**src/rtl/led_sched_pkg.sv**
```systemverilog
// Shared state encoding and elaboration-time sizing helpers for the LED refresh scheduler.
package led_sched_pkg;

    typedef enum logic [2:0] {IDLE, SWAP, START, RUN, LATCH} state_t;

    // Cycles RUN always lasts so drivers have time to raise busy after start.
    localparam int RUN_GRACE = 4;

    // Bits needed for a counter that takes values 0..n-1.
    function automatic int cnt_w(input longint n);
        return (n <= 2) ? 1 : $clog2(n);
    endfunction

    function automatic int tick_div(input longint clk_hz, input longint rate_hz);
        return int'(clk_hz / rate_hz);
    endfunction

    function automatic int latch_cyc(input longint us, input longint clk_hz);
        return int'((us * clk_hz + 999_999) / 1_000_000);
    endfunction

    // Saturation point of the RUN counter: the watchdog limit when it is enabled.
    function automatic int run_limit(input longint wdog_cyc, input bit wdog_en);
        return (wdog_en && wdog_cyc > RUN_GRACE) ? int'(wdog_cyc) : RUN_GRACE;
    endfunction

endpackage

```
**src/rtl/led_tick_gen.sv**
```systemverilog
// Free-running rate divider: one-cycle tick every DIV clocks, on the counter wrap.
module led_tick_gen
    import led_sched_pkg::*;
#(
    parameter int DIV = 1000
) (
    input  logic clock,
    input  logic reset,
    output logic tick
);
    localparam int W = cnt_w(DIV);

    logic [W-1:0] cnt;

    always_ff @(posedge clock or posedge reset) begin
        if (reset) begin
            cnt <= '0;
        end else if (cnt == W'(DIV - 1)) begin
            cnt <= '0;
        end else begin
            cnt <= cnt + W'(1);
        end
    end

    assign tick = (cnt == W'(DIV - 1));

endmodule

```
**src/rtl/led_refresh_scheduler.sv**
```systemverilog
// Frame refresh scheduler for addressable-LED strip drivers with a double-buffered colour RAM.
// Define LED_SCHED_WDOG_EN to compile in the RUN-state watchdog and the sticky fault flag.
module led_refresh_scheduler
    import led_sched_pkg::*;
#(
    parameter int CLOCK_FRQ  = 50_000_000,
    parameter int REFRESH_HZ = 60,
    parameter int LATCH_US   = 80,
    parameter int STRIPS     = 2,
    parameter int WDOG_CYC   = 1_000_000
) (
    input  logic              clock,
    input  logic              reset,
    input  logic              commit,
    output logic              commit_ack,
    output logic              rd_bank,
    output logic              wr_bank,
    output logic [STRIPS-1:0] start,
    input  logic [STRIPS-1:0] busy,
    output logic              overrun,
    input  logic              ovr_clr,
    output logic              fault
);
    localparam int TICK_DIV  = tick_div(CLOCK_FRQ, REFRESH_HZ);
    localparam int LATCH_CYC = latch_cyc(LATCH_US, CLOCK_FRQ);
`ifdef LED_SCHED_WDOG_EN
    localparam bit WDOG_EN   = 1'b1;
`else
    localparam bit WDOG_EN   = 1'b0;
`endif
    localparam int RUN_LIMIT = run_limit(WDOG_CYC, WDOG_EN);
    localparam int RUN_W     = cnt_w(RUN_LIMIT + 2);
    localparam int LATCH_W   = cnt_w(LATCH_CYC);

    state_t             state;
    logic               tick;
    logic               pending;
    logic [RUN_W-1:0]   run_cnt;
    logic [RUN_W-1:0]   run_next;
    logic [LATCH_W-1:0] latch_cnt;
    logic               run_done;
    logic               wdog_hit;
    logic               fault_q;

    led_tick_gen #(.DIV(TICK_DIV)) u_tick (
        .clock (clock),
        .reset (reset),
        .tick  (tick)
    );

    assign run_next = run_cnt + RUN_W'(1);
    assign run_done = (run_next >= RUN_W'(RUN_GRACE)) && (busy == '0);
`ifdef LED_SCHED_WDOG_EN
    assign wdog_hit = (run_next >= RUN_W'(WDOG_CYC));
`else
    assign wdog_hit = 1'b0;
`endif
    assign wr_bank = ~rd_bank;
    assign fault   = fault_q;

    // Outputs are registered on entry to a state, so start/commit_ack appear one cycle after the decision.
    always_ff @(posedge clock or posedge reset) begin
        if (reset) begin
            state      <= IDLE;
            rd_bank    <= 1'b0;
            start      <= '0;
            commit_ack <= 1'b0;
            pending    <= 1'b0;
            run_cnt    <= '0;
            latch_cnt  <= '0;
            overrun    <= 1'b0;
            fault_q    <= 1'b0;
        end else begin
            start      <= '0;
            commit_ack <= 1'b0;
            pending    <= pending | commit;

            if (tick && state != IDLE) begin
                overrun <= 1'b1;
            end else if (ovr_clr) begin
                overrun <= 1'b0;
            end

            case (state)
                IDLE: begin
                    if (tick) begin
                        if (pending) begin
                            state      <= SWAP;
                            rd_bank    <= ~rd_bank;
                            commit_ack <= 1'b1;
                        end else begin
                            state <= START;
                            start <= '1;
                        end
                    end
                end
                SWAP: begin
                    // The commit taken here is consumed; one arriving in this cycle re-arms the next swap.
                    pending <= commit;
                    state   <= START;
                    start   <= '1;
                end
                START: begin
                    state   <= RUN;
                    run_cnt <= '0;
                end
                RUN: begin
                    if (run_cnt != RUN_W'(RUN_LIMIT)) begin
                        run_cnt <= run_next;
                    end
                    if (wdog_hit) begin
                        fault_q   <= 1'b1;
                        state     <= LATCH;
                        latch_cnt <= '0;
                    end else if (run_done) begin
                        state     <= LATCH;
                        latch_cnt <= '0;
                    end
                end
                LATCH: begin
                    if (latch_cnt == LATCH_W'(LATCH_CYC - 1)) begin
                        state <= IDLE;
                    end else begin
                        latch_cnt <= latch_cnt + LATCH_W'(1);
                    end
                end
                default: state <= IDLE;
            endcase
        end
    end

endmodule
```
**config.mk**
```make
export PLATFORM = ihp-sg13g2
export DESIGN_NAME = led_refresh_scheduler
export DESIGN_NICKNAME = d
export VERILOG_FILES = /design/src/rtl/led_sched_pkg.sv /design/src/rtl/led_tick_gen.sv /design/src/rtl/led_refresh_scheduler.sv
export SDC_FILE = /design/constraint.sdc
export NUM_CORES = 1
export LEC_CHECK = 0
export BUFFER_PORTS_ARGS = -buffer_cell sg13g2_buf_4
export CAP_MARGIN = 20
export CORE_MARGIN = 18
export CORE_UTILIZATION = 60
export CTS_CLUSTER_SIZE = 4
export DETAILED_ROUTE_END_ITERATION = 8
export GPL_TIMING_DRIVEN = 0
export MAX_ROUTING_LAYER = Metal4
export PLACE_DENSITY = 0.81
export SETUP_SLACK_MARGIN = 0.1
export SLEW_MARGIN = 10
export SYNTH_ARGS = -nofsm -noshare
export SYNTH_HDL_FRONTEND = slang
export SYNTH_SLANG_ARGS = --single-unit
```
**constraint.sdc**
```tcl
create_clock -name clock -period 1.9 [get_ports clock]
set_input_delay 0.19 -clock clock [delete_from_list [all_inputs] [get_ports clock]]
set_output_delay 0.19 -clock clock [all_outputs]
set_load 0.03 [all_outputs]
```
**ihp-sg13g2_excerpts/config.mk**
```make
# From ihp-sg13g2/config.mk (excerpt)
# The design's config.mk overrides what is set with ?=.
export DONT_USE_CELLS += \
sg13g2_lgcp_1 \
sg13g2_sighold \
sg13g2_slgcp_1 \
sg13g2_dfrbp_2
export CORE_MARGIN ?= 17.5
export PLACE_DENSITY ?= 0.65
export MIN_ROUTING_LAYER    ?= Metal2
export MAX_ROUTING_LAYER    ?= Metal5
```
**ihp-sg13g2_excerpts/tech.lef**
```lef
# From ihp-sg13g2/lef/sg13g2_tech.lef (excerpt)
LAYER Metal1
  TYPE ROUTING ;
  DIRECTION HORIZONTAL ;
  PITCH 0.42 ;
  WIDTH 0.16 ;
END Metal1
LAYER Metal2
  TYPE ROUTING ;
  DIRECTION VERTICAL ;
  PITCH 0.48 ;
  WIDTH 0.20 ;
END Metal2
LAYER Metal3
  TYPE ROUTING ;
  DIRECTION HORIZONTAL ;
  PITCH 0.42 ;
  WIDTH 0.20 ;
END Metal3
LAYER Metal4
  TYPE ROUTING ;
  DIRECTION VERTICAL ;
  PITCH 0.48 ;
  WIDTH 0.20 ;
END Metal4
LAYER Metal5
  TYPE ROUTING ;
  DIRECTION HORIZONTAL ;
  PITCH 0.42 ;
  WIDTH 0.20 ;
END Metal5
# From ihp-sg13g2/lef/sg13g2_stdcell.lef (excerpt)
SITE CoreSite
  CLASS CORE ;
  SIZE 0.48 BY 3.78 ;
END CoreSite
```
**ihp-sg13g2_excerpts/setRC.tcl**
```tcl
# From ihp-sg13g2/setRC.tcl (excerpt)
# kohm/um and pF/um, for estimates until the routed wires are extracted.
set_layer_rc -layer Metal2 -resistance 2.53519E-03 -capacitance 1.69121E-04
set_layer_rc -layer Metal3 -resistance 1.54329E-03 -capacitance 1.82832E-04
set_layer_rc -layer Metal4 -resistance 6.31424E-04 -capacitance 1.66454E-04
set_layer_rc -layer Metal5 -resistance 6.84051E-04 -capacitance 8.57431E-05
set_wire_rc -signal -resistance 2.07259E-03 -capacitance 1.73072E-04
set_wire_rc -clock -resistance 2.48603E-03 -capacitance 1.44812E-04
```
**ihp-sg13g2_excerpts/cells.lib**
```liberty
/* An excerpt, not the whole library; the values are those that the flow read. Cells: for some kinds
   of gate, the type with the most total area after synthesis of the first run. Some cells of the
   worst setup path after synthesis of the first run are included. Delay tables are given for some
   arcs of that path. Where several tables fit an arc's edges, the slowest sets its delay; tables
   that set no delay on this path are left out. Other cells, attributes and tables are omitted. */
/* ihp-sg13g2/lib/sg13g2_stdcell_typ_1p20V_25C.lib */
library (sg13g2_stdcell_typ_1p20V_25C) {
  delay_model : table_lookup;
  capacitive_load_unit (1,pf);
  leakage_power_unit : "1pW";
  time_unit : "1ns";
  voltage_unit : "1V";
  nom_temperature : 25;
  nom_voltage : 1.2;
  operating_conditions (sg13g2_stdcell_typ_1p20V_25C) {
    process : 1;
    temperature : 25;
    voltage : 1.2;
  }
  lu_table_template (TIMING_DELAY_7x7ds1) {
    variable_1 : input_net_transition;
    variable_2 : total_output_net_capacitance;
  }
  cell (sg13g2_dfrbpq_1) {
    area : 48.9888;
    cell_leakage_power : 510.516;
    pin (Q) {
      direction : "output";
      function : "IQ";
    }
    pin (CLK) {
      direction : "input";
      capacitance : 0.00276968;
    }
    pin (D) {
      direction : "input";
      capacitance : 0.00141962;
    }
    pin (RESET_B) {
      direction : "input";
      capacitance : 0.00508666;
    }
    ff (IQ,IQN) {
      clear : "RESET_B'";
      clocked_on : "CLK";
      next_state : "D";
    }
  }
  cell (sg13g2_inv_1) {
    area : 5.4432;
    cell_leakage_power : 63.0032;
    pin (Y) {
      direction : "output";
      function : "!(A)";
    }
    pin (A) {
      direction : "input";
      capacitance : 0.00286745;
    }
  }
  cell (sg13g2_nand4_1) {
    area : 10.8864;
    cell_leakage_power : 91.5718;
    pin (Y) {
      direction : "output";
      function : "!(A*B*C*D)";
      timing () {
        related_pin : "A";
        timing_sense : negative_unate;
        timing_type : combinational;
        cell_fall (TIMING_DELAY_7x7ds1) {
          index_1 ("0.0186, 0.0966, 0.174, 0.3294, 0.6408, 1.263, 2.5074");
          index_2 ("0.001, 0.0234, 0.039, 0.0648, 0.108, 0.18, 0.3");
          values ( \
            "0.0571422, 0.23621, 0.358715, 0.560983, 0.899797, 1.46363, 2.40448", \
            "0.0832838, 0.269501, 0.392465, 0.595222, 0.934148, 1.49842, 2.43911", \
            "0.101703, 0.302745, 0.426483, 0.629321, 0.968394, 1.53301, 2.47339", \
            "0.128065, 0.362824, 0.492718, 0.69756, 1.03638, 1.60097, 2.54196", \
            "0.166688, 0.458366, 0.607765, 0.829731, 1.17673, 1.74079, 2.68016", \
            "0.222943, 0.598115, 0.783269, 1.04512, 1.43144, 2.02012, 2.9652", \
            "0.306275, 0.798252, 1.03454, 1.36326, 1.83016, 2.50546, 3.51282" \
          );
        }
      }
    }
    pin (A) {
      direction : "input";
      capacitance : 0.00287103;
    }
    pin (B) {
      direction : "input";
      capacitance : 0.00301034;
    }
    pin (C) {
      direction : "input";
      capacitance : 0.00302907;
    }
    pin (D) {
      direction : "input";
      capacitance : 0.00299934;
    }
  }
  cell (sg13g2_nor2_1) {
    area : 7.2576;
    cell_leakage_power : 82.9235;
    pin (Y) {
      direction : "output";
      function : "!(A+B)";
    }
    pin (A) {
      direction : "input";
      capacitance : 0.00304068;
    }
    pin (B) {
      direction : "input";
      capacitance : 0.00291906;
    }
  }
  cell (sg13g2_xor2_1) {
    area : 14.5152;
    cell_leakage_power : 184.817;
    pin (X) {
      direction : "output";
      function : "(A^B)";
      timing () {
        related_pin : "B";
        timing_sense : positive_unate;
        timing_type : combinational;
        when : "!A";
        cell_fall (TIMING_DELAY_7x7ds1) {
          index_1 ("0.0186, 0.0966, 0.174, 0.3294, 0.6408, 1.263, 2.5074");
          index_2 ("0.001, 0.0234, 0.039, 0.0648, 0.108, 0.18, 0.3");
          values ( \
            "0.0809645, 0.141876, 0.177067, 0.234528, 0.330408, 0.490294, 0.756544", \
            "0.112178, 0.174534, 0.210026, 0.267472, 0.363279, 0.522967, 0.78912", \
            "0.133433, 0.197358, 0.233275, 0.290774, 0.386687, 0.546587, 0.812502", \
            "0.163567, 0.230612, 0.266597, 0.324382, 0.420676, 0.5805, 0.846538", \
            "0.203263, 0.277128, 0.313833, 0.37142, 0.467291, 0.6271, 0.893498", \
            "0.253888, 0.337879, 0.376417, 0.43392, 0.530161, 0.689753, 0.955462", \
            "0.313236, 0.417072, 0.460775, 0.52154, 0.618794, 0.779204, 1.04564" \
          );
        }
      }
    }
    pin (A) {
      direction : "input";
      capacitance : 0.00574527;
    }
    pin (B) {
      direction : "input";
      capacitance : 0.00513561;
    }
  }
}
```
# Word level (Yosys, flattened, before mapping)
# Index checks and enable logic that the tools add are counted.
# totals
regBits	44
input_bits	6
out_inout_bits	7
elab_cells	59
# classes
add_sub_neg	3
n_lt_le_gt_ge	1
eq_ne	12
mux	20
bitwise_logic	2
n_reduce_logical	12
# op_table
operator	n
2-to-1 mux 12 bit	2
case mux 12 bit (2 select lines)	1
adder 20 x 1 -> 20 bit, second input constant	1
== test 20 bit, second input constant	1
2-to-1 mux 20 bit	1
case mux 3 bit (5 select lines)	1
adder 12 x 1 -> 12 bit, second input constant	1
== test 12 bit, second input constant	1
2-to-1 mux 3 bit	4
inequality test 2 bit, second input constant	5
AND reduction 3 bit	3
== test 3 x 2 -> 1 bit, second input constant	2
2-to-1 mux 1 bit	6
2-to-1 mux 2 bit	3
case mux 3 bit (2 select lines)	1
nonzero test 2 bit	3
case mux 2 bit (2 select lines)	1
adder 3 x 1 -> 3 bit, second input constant	1
== test 3 x 1 -> 1 bit, second input constant	1
== test 3 bit, second input constant	1
>= comparator 3 bit, second input constant	1
zero test 3 bit	1
inequality test 3 bit, second input constant	1
nonzero test 3 bit	1
5 further kinds	6

# Longest topological paths before layout
# Gate-level depths: netlist of the first run.
# logic_depth
depth_word	5
ltp_mapped	6
depth_no_buf	5

# Hierarchy
# A second synthesis of the first run with hierarchy kept.
# unflattened
cells_unflattened	237
hier_area_um2	4000.4
# modules_own_cells
mod	n_inst	cells_each	area_each_um2	seq_area_each_um2
led_refresh_scheduler	1	137	2187.8	1126.7
led_tick_gen	1	100	1812.6	979.8

# Worst setup path before layout of the first run
# Ideal clock, no wire load.
# synth_timing
path_kind	register to register
start	reg u_tick.cnt[0]
end	reg u_tick.cnt[19]
setup_time_ps	120
arrival_ps	1073
required_time_ps	1780
path_slack_ps	707
path_stages_with_launch	6
path_buffers	0
synth_period_minus_slack_ps	1193
path_cell_list	dfrbpq_1 -> nand4_1 -> nor4_2 -> nand4_1 -> xor2_1 -> nor2_2
# synth_between
elab_chain_len	2
elab_cells_between_ends	3
classes_between	1 x add/sub; 1 x eq/ne; 1 x mux
# synth_lines
item	line_no	text
start: declaration	led_tick_gen.sv:13	logic [W-1:0] cnt;
start signal: assignment	led_tick_gen.sv:21	cnt <= cnt + W'(1);
adder 20 x 1 -> 20 bit or == test 20 bit (tied branches)	led_tick_gen.sv:21, led_tick_gen.sv:18	
2-to-1 mux 20 bit *	led_tick_gen.sv:18	end else if (cnt == W'(DIV - 1)) begin
# Every way passes the cells marked *; elsewhere a longest branch is shown, timed or not.
# A chain may end at the register's enable or synchronous reset.

# Final worst setup path of the first run
# layout_timing
start	reg u_tick.cnt[2]
end	reg u_tick.cnt[19]
# Same word-level chain as after synthesis.

# Cells and area after synthesis of the first run, for the excerpt's cell types
# synth_cells_by_type
cell_type	n	area_um2
dfrbpq_1	43	2106.5
xor2_1	16	232.2
nor2_1	28	203.2
nand4_1	12	130.6
inv_1	13	70.8
types not in the excerpt (25)	95	988.8
all cells	207	3732.1

# Slew, load and delay along the worst setup path after synthesis of the first run
# Ideal clock, no wire load.
# synth_path_start
path_kind	register to register
launch_clk_at_ns	0.0000
# synth_arcs
cell_type	arc	edge_in_out	in_slew_ns	output_load_pF	arc_delay_ns
dfrbpq_1	CLK->Q	rise->rise	0.0000	0.0206	0.2043
nand4_1	A->Y	rise->fall	0.0923	0.0248	0.2786
nor4_2	B->Y	fall->rise	0.2988	0.0145	0.2537
nand4_1	D->Y	rise->fall	0.2003	0.0050	0.1652
xor2_1	B->X	fall->fall	0.1030	0.0055	0.1264
nor2_2	B->Y	fall->rise	0.0661	0.0014	0.0450
# synth_path_end
arrival_ns	1.0731
required_time_ns	1.7799
path_slack_ns	0.7068

==> key figures, run 1 <==
Run status
  • Status: completed

CTS
  • Root buf cell: buf_4
  • Clock Latency Late Sink: 0.23 ns
  • CTS Hold Bufs: 0
  • CTS Buffer Depth: 2
  • Cts repair resizes: 0
  • Sink Count: 43
  • Clock-pin slew on the worst setup and hold paths: 0.04 ns
  • Setup Buffers After CTS: 0
  • CTS tree: done
  • CTS Buf Count: 9
  • Htree depth: 3

Cells and area
  • Filler instances: 273
  • FF+latch area: 0.00211 mm2
  • Fin cells: 241
  • Antenna diodes: 0
  • NumNets Final: 244
  • Final Cell Area: 0.00412 mm2
  • Area grow syn2layout: 10.3%
  • Multi-input logic area: 0.00151 mm2
  • Share of layout cells above drive strength 1: 0.112

GRT
  • Vias in the first global route: 1547
  • Total GRT Usage: 0.0897
  • Initial antenna violation count: 0
  • Largest net degree at the start of global routing: 9
  • First-pass GRT wire length: 9300 um
  • GRT overflow: 0

STA
  • Slew Limit Fails: 0
  • Pin slew with the least headroom to its limit: 0.383 ns
  • Max-fanout violation count: 0
  • Slew Limit Headroom: 0.847
  • Fmax: 0.715 GHz
  • Fin Setup TNS: 0 ns
  • Final WS setup: 0.502 ns
  • Period Utilization, post-route: 0.736
  • Final hold vios: 0
  • Setup Viol. Count Final: 0
  • Final Critical Period: 1.40 ns
  • Setup Skew: 0.00391 ns
  • RSZ-0062 raised after global routing: no

Worst setup path
  • Buf+Inv Stages, Crit Path: 0
  • R2r startpoint: u_tick.cnt[2]
  • Startpoint types: flop
  • End of the critical path: u_tick.cnt[19]
  • CP max stage delay: 0.36 ns
  • Crit path required time: 2.01 ns
  • Worst-path fanout max: 6
  • RR Endpoint: u_tick.cnt[19]
  • Critical-path cell list: nand4_1 > nor4_2 > nand4_1 > xor2_1 > nor2_2
  • Kind of critical path: reg -> reg
  • Worst path top cell family by delay: simple AND/OR/NAND/NOR gates
  • Worst reg2reg path depth: 5
  • CP startpoint: u_tick.cnt[2]
  • Critical Path Sink Type: flop
  • CP most frequent cell: nand4_1
  • R2r setup slk: 0.50 ns
  • Critical path arrival: 1.51 ns
  • Critical path depth: 5
  • CP max stage cell: nand4_1

Placement
  • Setup WS pre-CTS: 0.523 ns
  • Area post-placement: 0.00396 mm2
  • Gp weighted congestion: 0.576
  • Placed wire-length estimate: 4420 um
  • Post-placement cell count: 227
  • Port Buffers: 11

Floorplanning
  • Core Rows: 20
  • Starting Density: 0.631
  • Chip Height: 115 um
  • DIE WIDTH: 115 um
  • N_taps: 0
  • Io pins: 13
  • Full die area: 0.0132 mm2
  • Core footprint: 0.00591 mm2

Synthesis
  • Mapped Nets: 213
  • Synth cell types: 30
  • Post-synth top flop: dfrbpq_1
  • Post-Syn Area per Cell: 18.0 um2
  • Seq cells post-synth: 43
  • Mapped Area: 0.00373 mm2
  • Yosys warnings: 1
  • Area leader, netlist: dfrbpq_1
  • Seq/Total Area, Yosys: 0.564
  • Synth area leaders: dfrbpq_1 (56%), xor2_1 (6.2%), nor2_1 (5.4%)
  • Syn Inst Count: 207
  • Synth top area share: 0.564

Pwr
  • Power per cell area: 554 mW/mm2
  • Final Power: 2.28 mW
  • Leakage: 134 nW
  • Peak supply drop: 6.89 mV

Detailed routing
  • DRT antenna net count: 0
  • Router iterations before antenna repair: 4
  • Total Wirelength: 5710 um
  • DRT iter0 DRCs: 73
  • Vias/cell: 6.42
  • Via count: 1548
  • Drc violations: 0
  • DR WL/cell: 23.7 um

Run
  • Max Cap Viol: 0

Worst hold path
  • Hold Path Class: in -> reg
## sequential cells by signal, indices dropped and copies added, names as in the netlist
name / flops
overrun: 1
start: 1
u_tick.cnt: 20
run_cnt: 3
rd_bank: 1
pending: 1
commit_ack: 1
state: 3
latch_cnt: 12
## power breakdown
group | internal, mW | switching [mW]
logic | 0.152 | 0.172
registers | 1.46 | 0.115
clock network | 0.182 | 0.198
total | 1.79 | 0.486
## synth_stat cells, types with 2 or more instances
library cell   n
nor3_1        10
a21oi_1        6
xnor2_1       12
dfrbpq_1      43
and3_1         2
nor4_1         3
nand2_1       14
inv_1         13
nand2b_1       6
and2_1         2
a21o_1         3
nor2_1        28
nand3_1        7
buf_1          4
nor4_2         3
xor2_1        16
nand4_1       12
nor2b_1        4
or2_1          3
a22oi_1        2
o21ai_1        5
## worst reg2reg max path, delay by kind of cell, from the launching register on
kind	cells	stage delay, ns
AND/OR/NAND/NOR	4	0.90
flip-flops	1	0.23
XOR/XNOR	1	0.14
## through the flow
| stage | util | hold WS [ns] |
|---|---|---|
| finish | 0.696 | 0.113 |
| global route | 0.696 | 0.0966 |
| CTS | 0.696 | 0.109 |
| detailed placement | 0.669 | 0.298 |
| global placement | 0.658 | 0.287 |
| floorplan | - | 0.270 |
## worst min-delay path by stage
stage                  startpoint            end  slack [ns]  cells after the start
global route              ovr_clr        overrun         0.1                      2
finish                    ovr_clr        overrun        0.11                      2
CTS                       ovr_clr        overrun        0.11                      2
floorplan           u_tick.cnt[3]  u_tick.cnt[3]        0.27                      1
detailed placement  u_tick.cnt[3]  u_tick.cnt[3]        0.30                      1
global placement          pending       state[0]        0.29                      2
## layout make-up
type | instances | share of cell area
Tie cell | 1 | 0.00176
Timing Repair Buffer | 20 | 0.0547
Multi-Input combinational cell | 145 | 0.367
Buffer | 5 | 0.00926
Sequential cell | 43 | 0.512
Clock buffer | 9 | 0.0317
Clock inverter | 5 | 0.00661
Inverter | 13 | 0.0172
## cells in the final DEF (no fill, tap or decap), types with 2 or more instances in the layout
| cell type | count |
|---|---|
| nand2b_1 | 6 |
| and2_1 | 2 |
| a21o_1 | 3 |
| nor4_2 | 3 |
| o21ai_1 | 5 |
| xor2_1 | 16 |
| nand4_1 | 12 |
| a22oi_1 | 2 |
| or2_1 | 3 |
| nor2_1 | 28 |
| nor4_1 | 3 |
| nor3_1 | 10 |
| dfrbpq_1 | 43 |
| a21oi_1 | 6 |
| nand3_1 | 7 |
| xnor2_1 | 12 |
| inv_1 | 18 |
| buf_4 | 20 |
| nor2b_1 | 4 |
| and3_1 | 2 |
| nand2_1 | 14 |
| buf_1 | 13 |
## per-layer routing
layer	wire, um	vias to the layer above	track usage
Metal1	-	797	-
Metal2	3100	727	0.165
Metal3	2480	24	0.0996
Metal4	128	0	0.00183
Metal5	0	-	-
## logic make-up (layout without fill, tap and decap cells)
family	after synthesis	after routing	synth area share
other cells	1	1	0.00194
simple gates	100	100	0.249
flops	43	43	0.564
compound gates	17	17	0.0467
buf+inv	18	52	0.0292
xor+xnor	28	28	0.109
Note: power is estimated with default switching activity, not from simulation.
==> inputs of run 2 (changes only) <==
Settings changed: CORE_UTILIZATION 60 to 59, PLACE_DENSITY 0.81 to 0.8.
Clock period 1.9 ns to 1.4 ns, I/O delays scaled along.
==> key figures, run 2 (synthesis gave the netlist of run 1 again) <==
Run status
  • Status: completed

CTS
  • Sink Count: 43
  • CTS Buf Count: 9
  • Clock-pin slew on the worst setup and hold paths: 0.05 ns
  • Htree depth: 3
  • CTS Buffer Depth: 2
  • Root buf cell: buf_4
  • Clock Latency Late Sink: 0.23 ns
  • CTS Hold Bufs: 0
  • CTS tree: done

Cells and area
  • Antenna diodes: 0
  • Most frequent cells in the layout: dfrbpq_1 (43), nor2_1 (28), buf_1 (28)
  • Largest register FFs: 20
  • Biggest register: u_tick.cnt
  • NumNets Final: 267
  • Final Cell Area: 0.00433 mm2
  • Biggest regs: u_tick.cnt (20), latch_cnt (12)
  • Share of layout cells above drive strength 1: 0.140
  • Area grow syn2layout: 16.0%
  • Most common cell after layout, fill and taps aside: dfrbpq_1

Floorplanning
  • Core footprint: 0.00599 mm2
  • Io pins: 13
  • Chip Height: 116 um
  • N_taps: 0
  • DIE WIDTH: 116 um
  • Full die area: 0.0133 mm2
  • Core Rows: 20
  • Starting Density: 0.623

GRT
  • Total GRT Usage: 0.0849
  • Vias in the first global route: 1617
  • Largest net degree at the start of global routing: 9
  • First-pass GRT wire length: 9440 um
  • Initial antenna violation count: 0
  • GRT overflow: 0

STA
  • Slew Limit Headroom: 0.901
  • Final WS setup: 0.143 ns
  • Setup Viol. Count Final: 0
  • Slew Limit Fails: 0
  • Period Utilization, post-route: 0.898
  • Fmax: 0.795 GHz
  • Max-fanout violation count: 0
  • Final Critical Period: 1.26 ns
  • RSZ-0062 raised after global routing: yes
  • Hold Slack: 0.0641 ns
  • Pin slew with the least headroom to its limit: 0.247 ns
  • Final hold vios: 0
  • Setup Skew: 0.00523 ns

Worst hold path
  • Hold Path Origin: ovr_clr
  • WHS Path Cells: 2
  • Worst Hold Path EP: overrun
  • Hold Path Class: in -> reg

Detailed routing
  • DRT iter0 DRCs: 99
  • Via count: 1677
  • Drc violations: 0
  • WL Metal2: 3080 um
  • DR WL/cell: 22.6 um
  • Metal4 WL post-DR: 236 um
  • Router iterations before antenna repair: 4
  • Vias/cell: 6.35
  • Metal3 wire length: 2660 um
  • DRT antenna net count: 0
  • Total Wirelength: 5980 um

Pwr
  • Cell Int Power: 2.47 mW
  • Leakage: 132 nW
  • Power per cell area: 728 mW/mm2
  • Switch share: 0.217
  • Sequential Power Share: 0.679
  • NetSw: 685 uW
  • Comb pwr share: 0.155
  • Peak supply drop: 5.52 mV
  • Clock group share of total power: 0.166

Worst setup path
  • Critical path arrival: 1.37 ns
  • CP most frequent cell: buf_2
  • Worst-path fanout max: 7
  • Critical Path Sink Type: flop
  • Kind of critical path: reg -> reg
  • CP max stage cell: dfrbpq_1
  • Startpoint types: flop
  • Crit path required time: 1.51 ns
  • R2r setup slk: 0.14 ns
  • R2r startpoint: state[0]
  • CP max stage delay: 0.18 ns
  • CP startpoint: state[0]
  • Worst reg2reg path depth: 8
  • RR Endpoint: latch_cnt[9]
  • Critical-path cell list: buf_2 > buf_8 > or2_2 > nor4_2 > buf_2 > nand4_1 > xor2_1 > nor2_1

Placement
  • Placed wire-length estimate: 4170 um
  • Setup WS pre-CTS: -0.00634 ns
  • Gp weighted congestion: 0.597
  • Area post-placement: 0.00396 mm2
  • Port Buffers: 11

Run
  • Max Cap Viol: 0
[run 2: cell type report]
cell class / instances / area (um2)
plain buffers: 5 / 38.1
clock buffers: 9 / 131
clock inverters: 5 / 27.2
fillers: 250 / 1660
inverters: 13 / 70.8
multi-input cells: 145 / 1520
flip-flops and latches: 43 / 2110
tie cells: 1 / 7.26
repair buffers: 43 / 426
[run 2: through the flow]
step                power (mW)  std cells  utilization  setup TNS, ns
floorplan                 2.43        207            -              0
global placement          2.52        218        0.650              0
detailed placement        2.58        227        0.661       -0.00634
CTS                       3.10        247        0.696              0
global route              3.29        264        0.723              0
finish                    3.15        264        0.723              0
[run 2: power groups by stage]
stage	clock network (mW)	logic, mW	registers (mW)
global route	0.582	0.543	2.16
global placement	0	0.394	2.13
finish	0.524	0.487	2.14
floorplan	0	0.310	2.12
detailed placement	0	0.432	2.15
CTS	0.534	0.436	2.13
[run 2: how the worst max path moves through the flow]
stage / cells after the start / to / slack [ns]
final: 8 / latch_cnt[9] / 0.14
after global routing: 7 / start[0] / 0.04
after CTS: 7 / latch_cnt[9] / 0.09
after detailed placement: 7 / latch_cnt[9] / -0.006
after global placement: 2 / latch_cnt[8] / 0.02
after floorplan: 5 / u_tick.cnt[19] / 0.21
[run 2: repair_timing]
item	4_1_cts	5_1_grt
endpoints found under the setup margin	14	24
resized for setup	0	8
pin swaps	2	9
setup buffers	6	17
[run 2: metal layers]
layer   vias to the layer above  track usage  part of all wire
Metal4                        0            0             0.039
Metal1                      841            -                 -
Metal2                      783        0.152              0.52
Metal3                       53       0.0982              0.45
Metal5                        -            -                 0
[run 2: critical path: cells and delay by family (launching register included)]
kind,cells,cell delay [ns]
DFF,1,0.18
buffers and inverters,3,0.28
xor gates and xnor gates,1,0.15
and+or+nand+nor,4,0.52
==> inputs of run 3 (changes only) <==
Settings changed: ABC_AREA from default to 1, CAP_MARGIN 20 to default.
==> key figures, run 3 <==
Run status
  • Status: complete, but fails checks
  • Failing checks: negative setup slack

Worst setup path
  • R2r setup slk: -0.26 ns
  • Worst-path fanout max: 4
  • RR Endpoint: u_tick.cnt[10]
  • CP max stage delay: 0.24 ns
  • CP max stage cell: dfrbpq_1
  • Critical path arrival: 1.76 ns
  • Worst path top cell family by delay: buffers and inverters
  • R2r startpoint: u_tick.cnt[4]
  • Crit path required time: 1.50 ns
  • Worst reg2reg path depth: 15
  • Critical Path Sink Type: flop
  • Buf+Inv Stages, Crit Path: 9
  • CP most frequent cell: buf_1
  • Critical-path cell list: nand2_1 > nor3_2 > nand4_1 > buf_1 > buf_2 > buf_2 > buf_1 > buf_1 > buf_1 > buf_1 > buf_2 > buf_8 > nor2b_2 > nor2_2 > nor3_2
  • Kind of critical path: reg -> reg
  • Startpoint types: flop

Worst hold path
  • Worst Hold Path EP: pending
  • Hold Path Origin: commit
  • WHS Path Cells: 2
  • Hold Path Class: in -> reg

CTS
  • Htree depth: 3
  • CTS tree: done
  • Root buf cell: buf_4
  • CTS Buffer Depth: 2
  • Sink Count: 43
  • Clock-pin slew on the worst setup and hold paths: 0.05 ns
  • CTS Hold Bufs: 0
  • CTS Buf Count: 9
  • Clock Latency Late Sink: 0.23 ns

Detailed routing
  • Top layer used by detailed routing: Metal4
  • WL Metal2: 3880 um
  • Total Wirelength: 6630 um
  • Router iterations before antenna repair: 4
  • Metal4 WL post-DR: 302 um
  • DR WL/cell: 21.1 um
  • Vias/cell: 5.69
  • Drc violations: 0
  • DRT antenna net count: 0
  • Metal3 wire length: 2440 um
  • Via count: 1788
  • DRT iter0 DRCs: 89

STA
  • Hold Slack: 0.0725 ns
  • Final Critical Period: 1.66 ns
  • Fmax: 0.602 GHz
  • RSZ-0062 raised after global routing: yes
  • Pin slew with the least headroom to its limit: 0.227 ns
  • Final WS setup: -0.262 ns
  • Final hold vios: 0
  • Period Utilization, post-route: 1.19
  • Slew Limit Headroom: 0.909
  • Setup Skew: 0.00819 ns
  • Slew Limit Fails: 0
  • Setup Viol. Count Final: 14
  • Max-fanout violation count: 0

Placement
  • Port Buffers: 11
  • Setup WS pre-CTS: -0.357 ns
  • Gp weighted congestion: 0.575
  • Area post-placement: 0.00385 mm2
  • Placed wire-length estimate: 3640 um

Pwr
  • Leakage: 105 nW
  • Final Power: 3.06 mW
  • Peak supply drop: 6.76 mV
  • Power per cell area: 654 mW/mm2

Synthesis
  • Largest family of logic cells by synthesized area: simple AND/OR/NAND/NOR gates
  • Mapped Nets: 227
  • Post-synth top flop: dfrbpq_1
  • Commonest cells post-synth: dfrbpq_1 (43), nor2_1 (36), inv_1 (33)
  • Synth area leaders: dfrbpq_1 (58%), nor2_1 (7.2%), inv_1 (5.0%)
  • Area leader, netlist: dfrbpq_1
  • Cell with the most instances after synthesis: dfrbpq_1
  • Post-synthesis simple-gate area fraction: 0.256
  • Synth top area share: 0.582
  • Seq/Total Area, Yosys: 0.582
  • Post-Syn Area per Cell: 16.4 um2
  • Compound-Gate Fraction of Synth Area: 0.0622
  • Post-synthesis mux area share: 0
  • Xor and xnor fraction of the mapped netlist area: 0.0441
  • Syn Inst Count: 221
  • Seq cells post-synth: 43
  • Mapped Area: 0.00362 mm2
  • Yosys warnings: 1
  • Synth cell types: 23

Cells and area
  • Largest register FFs: 20
  • NumNets Final: 315
  • FF+latch area: 0.00211 mm2
  • Biggest regs: u_tick.cnt (20), latch_cnt (12)
  • Filler instances: 236
  • Most common cell after layout, fill and taps aside: buf_1
  • Core Util, Final: 0.796
  • Biggest register: u_tick.cnt
  • Antenna diodes: 0
  • Final Cell Area: 0.00468 mm2
  • Multi-input logic area: 0.00147 mm2
  • Most frequent cells in the layout: buf_1 (56), dfrbpq_1 (39), inv_1 (30)
  • Share of layout cells above drive strength 1: 0.268
  • Area grow syn2layout: 29.2%

Floorplanning
  • Core footprint: 0.00588 mm2
  • Starting Density: 0.616
  • Full die area: 0.0131 mm2
  • Io pins: 13
  • N_taps: 0
  • Core Rows: 20
  • Chip Height: 114 um
  • DIE WIDTH: 114 um

Run
  • Max Cap Viol: 0

GRT
  • Largest net degree at the start of global routing: 9
  • Vias in the first global route: 1680
  • Total GRT Usage: 0.0995
  • GRT overflow: 0
  • First-pass GRT wire length: 10100 um
  • Initial antenna violation count: 0
==> run 3: changes by cell type after synthesis, sizes merged, moves of 5 or more <==
cell   delta
inv      +20
xor2     -12
nor3      +8
nand4     -7
nor2      +7
o21ai     +7
nand2     +6
nor2b     +5
nor4      -5
xnor2     -5
==> run 3: kinds of logic after synthesis <==
kind of cell           Yosys count
other                            1
buffers and inverters           35
flip-flops                      43
XOR/XNOR                        11
AND/OR/NAND/NOR                108
AO/OA/AOI/OAI                   23
==> run 3: repair_timing <==
action,in CTS,in global routing
resized for setup,28,29
pin swaps,16,21
setup buffers,39,19
setup endpoints to repair,19,28
==> run 3: worst max path at each step <==
stage | from | to | slack [ns] | cells after the start
after global routing | u_tick.cnt[4] | u_tick.cnt[10] | -0.32 | 15
final | u_tick.cnt[4] | u_tick.cnt[10] | -0.26 | 15
after global placement | u_tick.cnt[0] | u_tick.cnt[19] | -0.38 | 9
after floorplan | u_tick.cnt[1] | u_tick.cnt[19] | -0.15 | 9
after detailed placement | u_tick.cnt[0] | u_tick.cnt[19] | -0.36 | 9
after CTS | u_tick.cnt[0] | u_tick.cnt[10] | -0.07 | 15
==> run 3: area by class of cell <==
type / count / area share
Buffer: 2 / 0.00310
Clock buffer: 11 / 0.0310
Clock inverter: 5 / 0.00582
Inverter: 33 / 0.0415
Multi-Input combinational cell: 142 / 0.314
Sequential cell: 43 / 0.452
Tie cell: 1 / 0.00155
Timing Repair Buffer: 77 / 0.151
==> run 3: where the power goes <==
| group | switching [mW] | internal, mW | total, mW |
|---|---|---|---|
| Clock | 0.289 | 0.263 | 0.552 |
| Sequential | 0.0636 | 1.87 | 1.94 |
| Combinational | 0.325 | 0.242 | 0.567 |
==> run 3: stage by stage <==
stage	TNS, ns	instances
2_1_floorplan	-0.270	221
3_3_place_gp	-2.30	232
3_5_place_dp	-1.50	240
4_1_cts	-0.338	295
5_1_grt	-3.48	314
6_report	-2.26	314
==> run 3: metal layers <==
metal	vias to the layer above	global-route usage
Metal5	-	-
Metal2	805	0.194
Metal3	52	0.102
Metal4	0	0.00112
Metal1	931	-
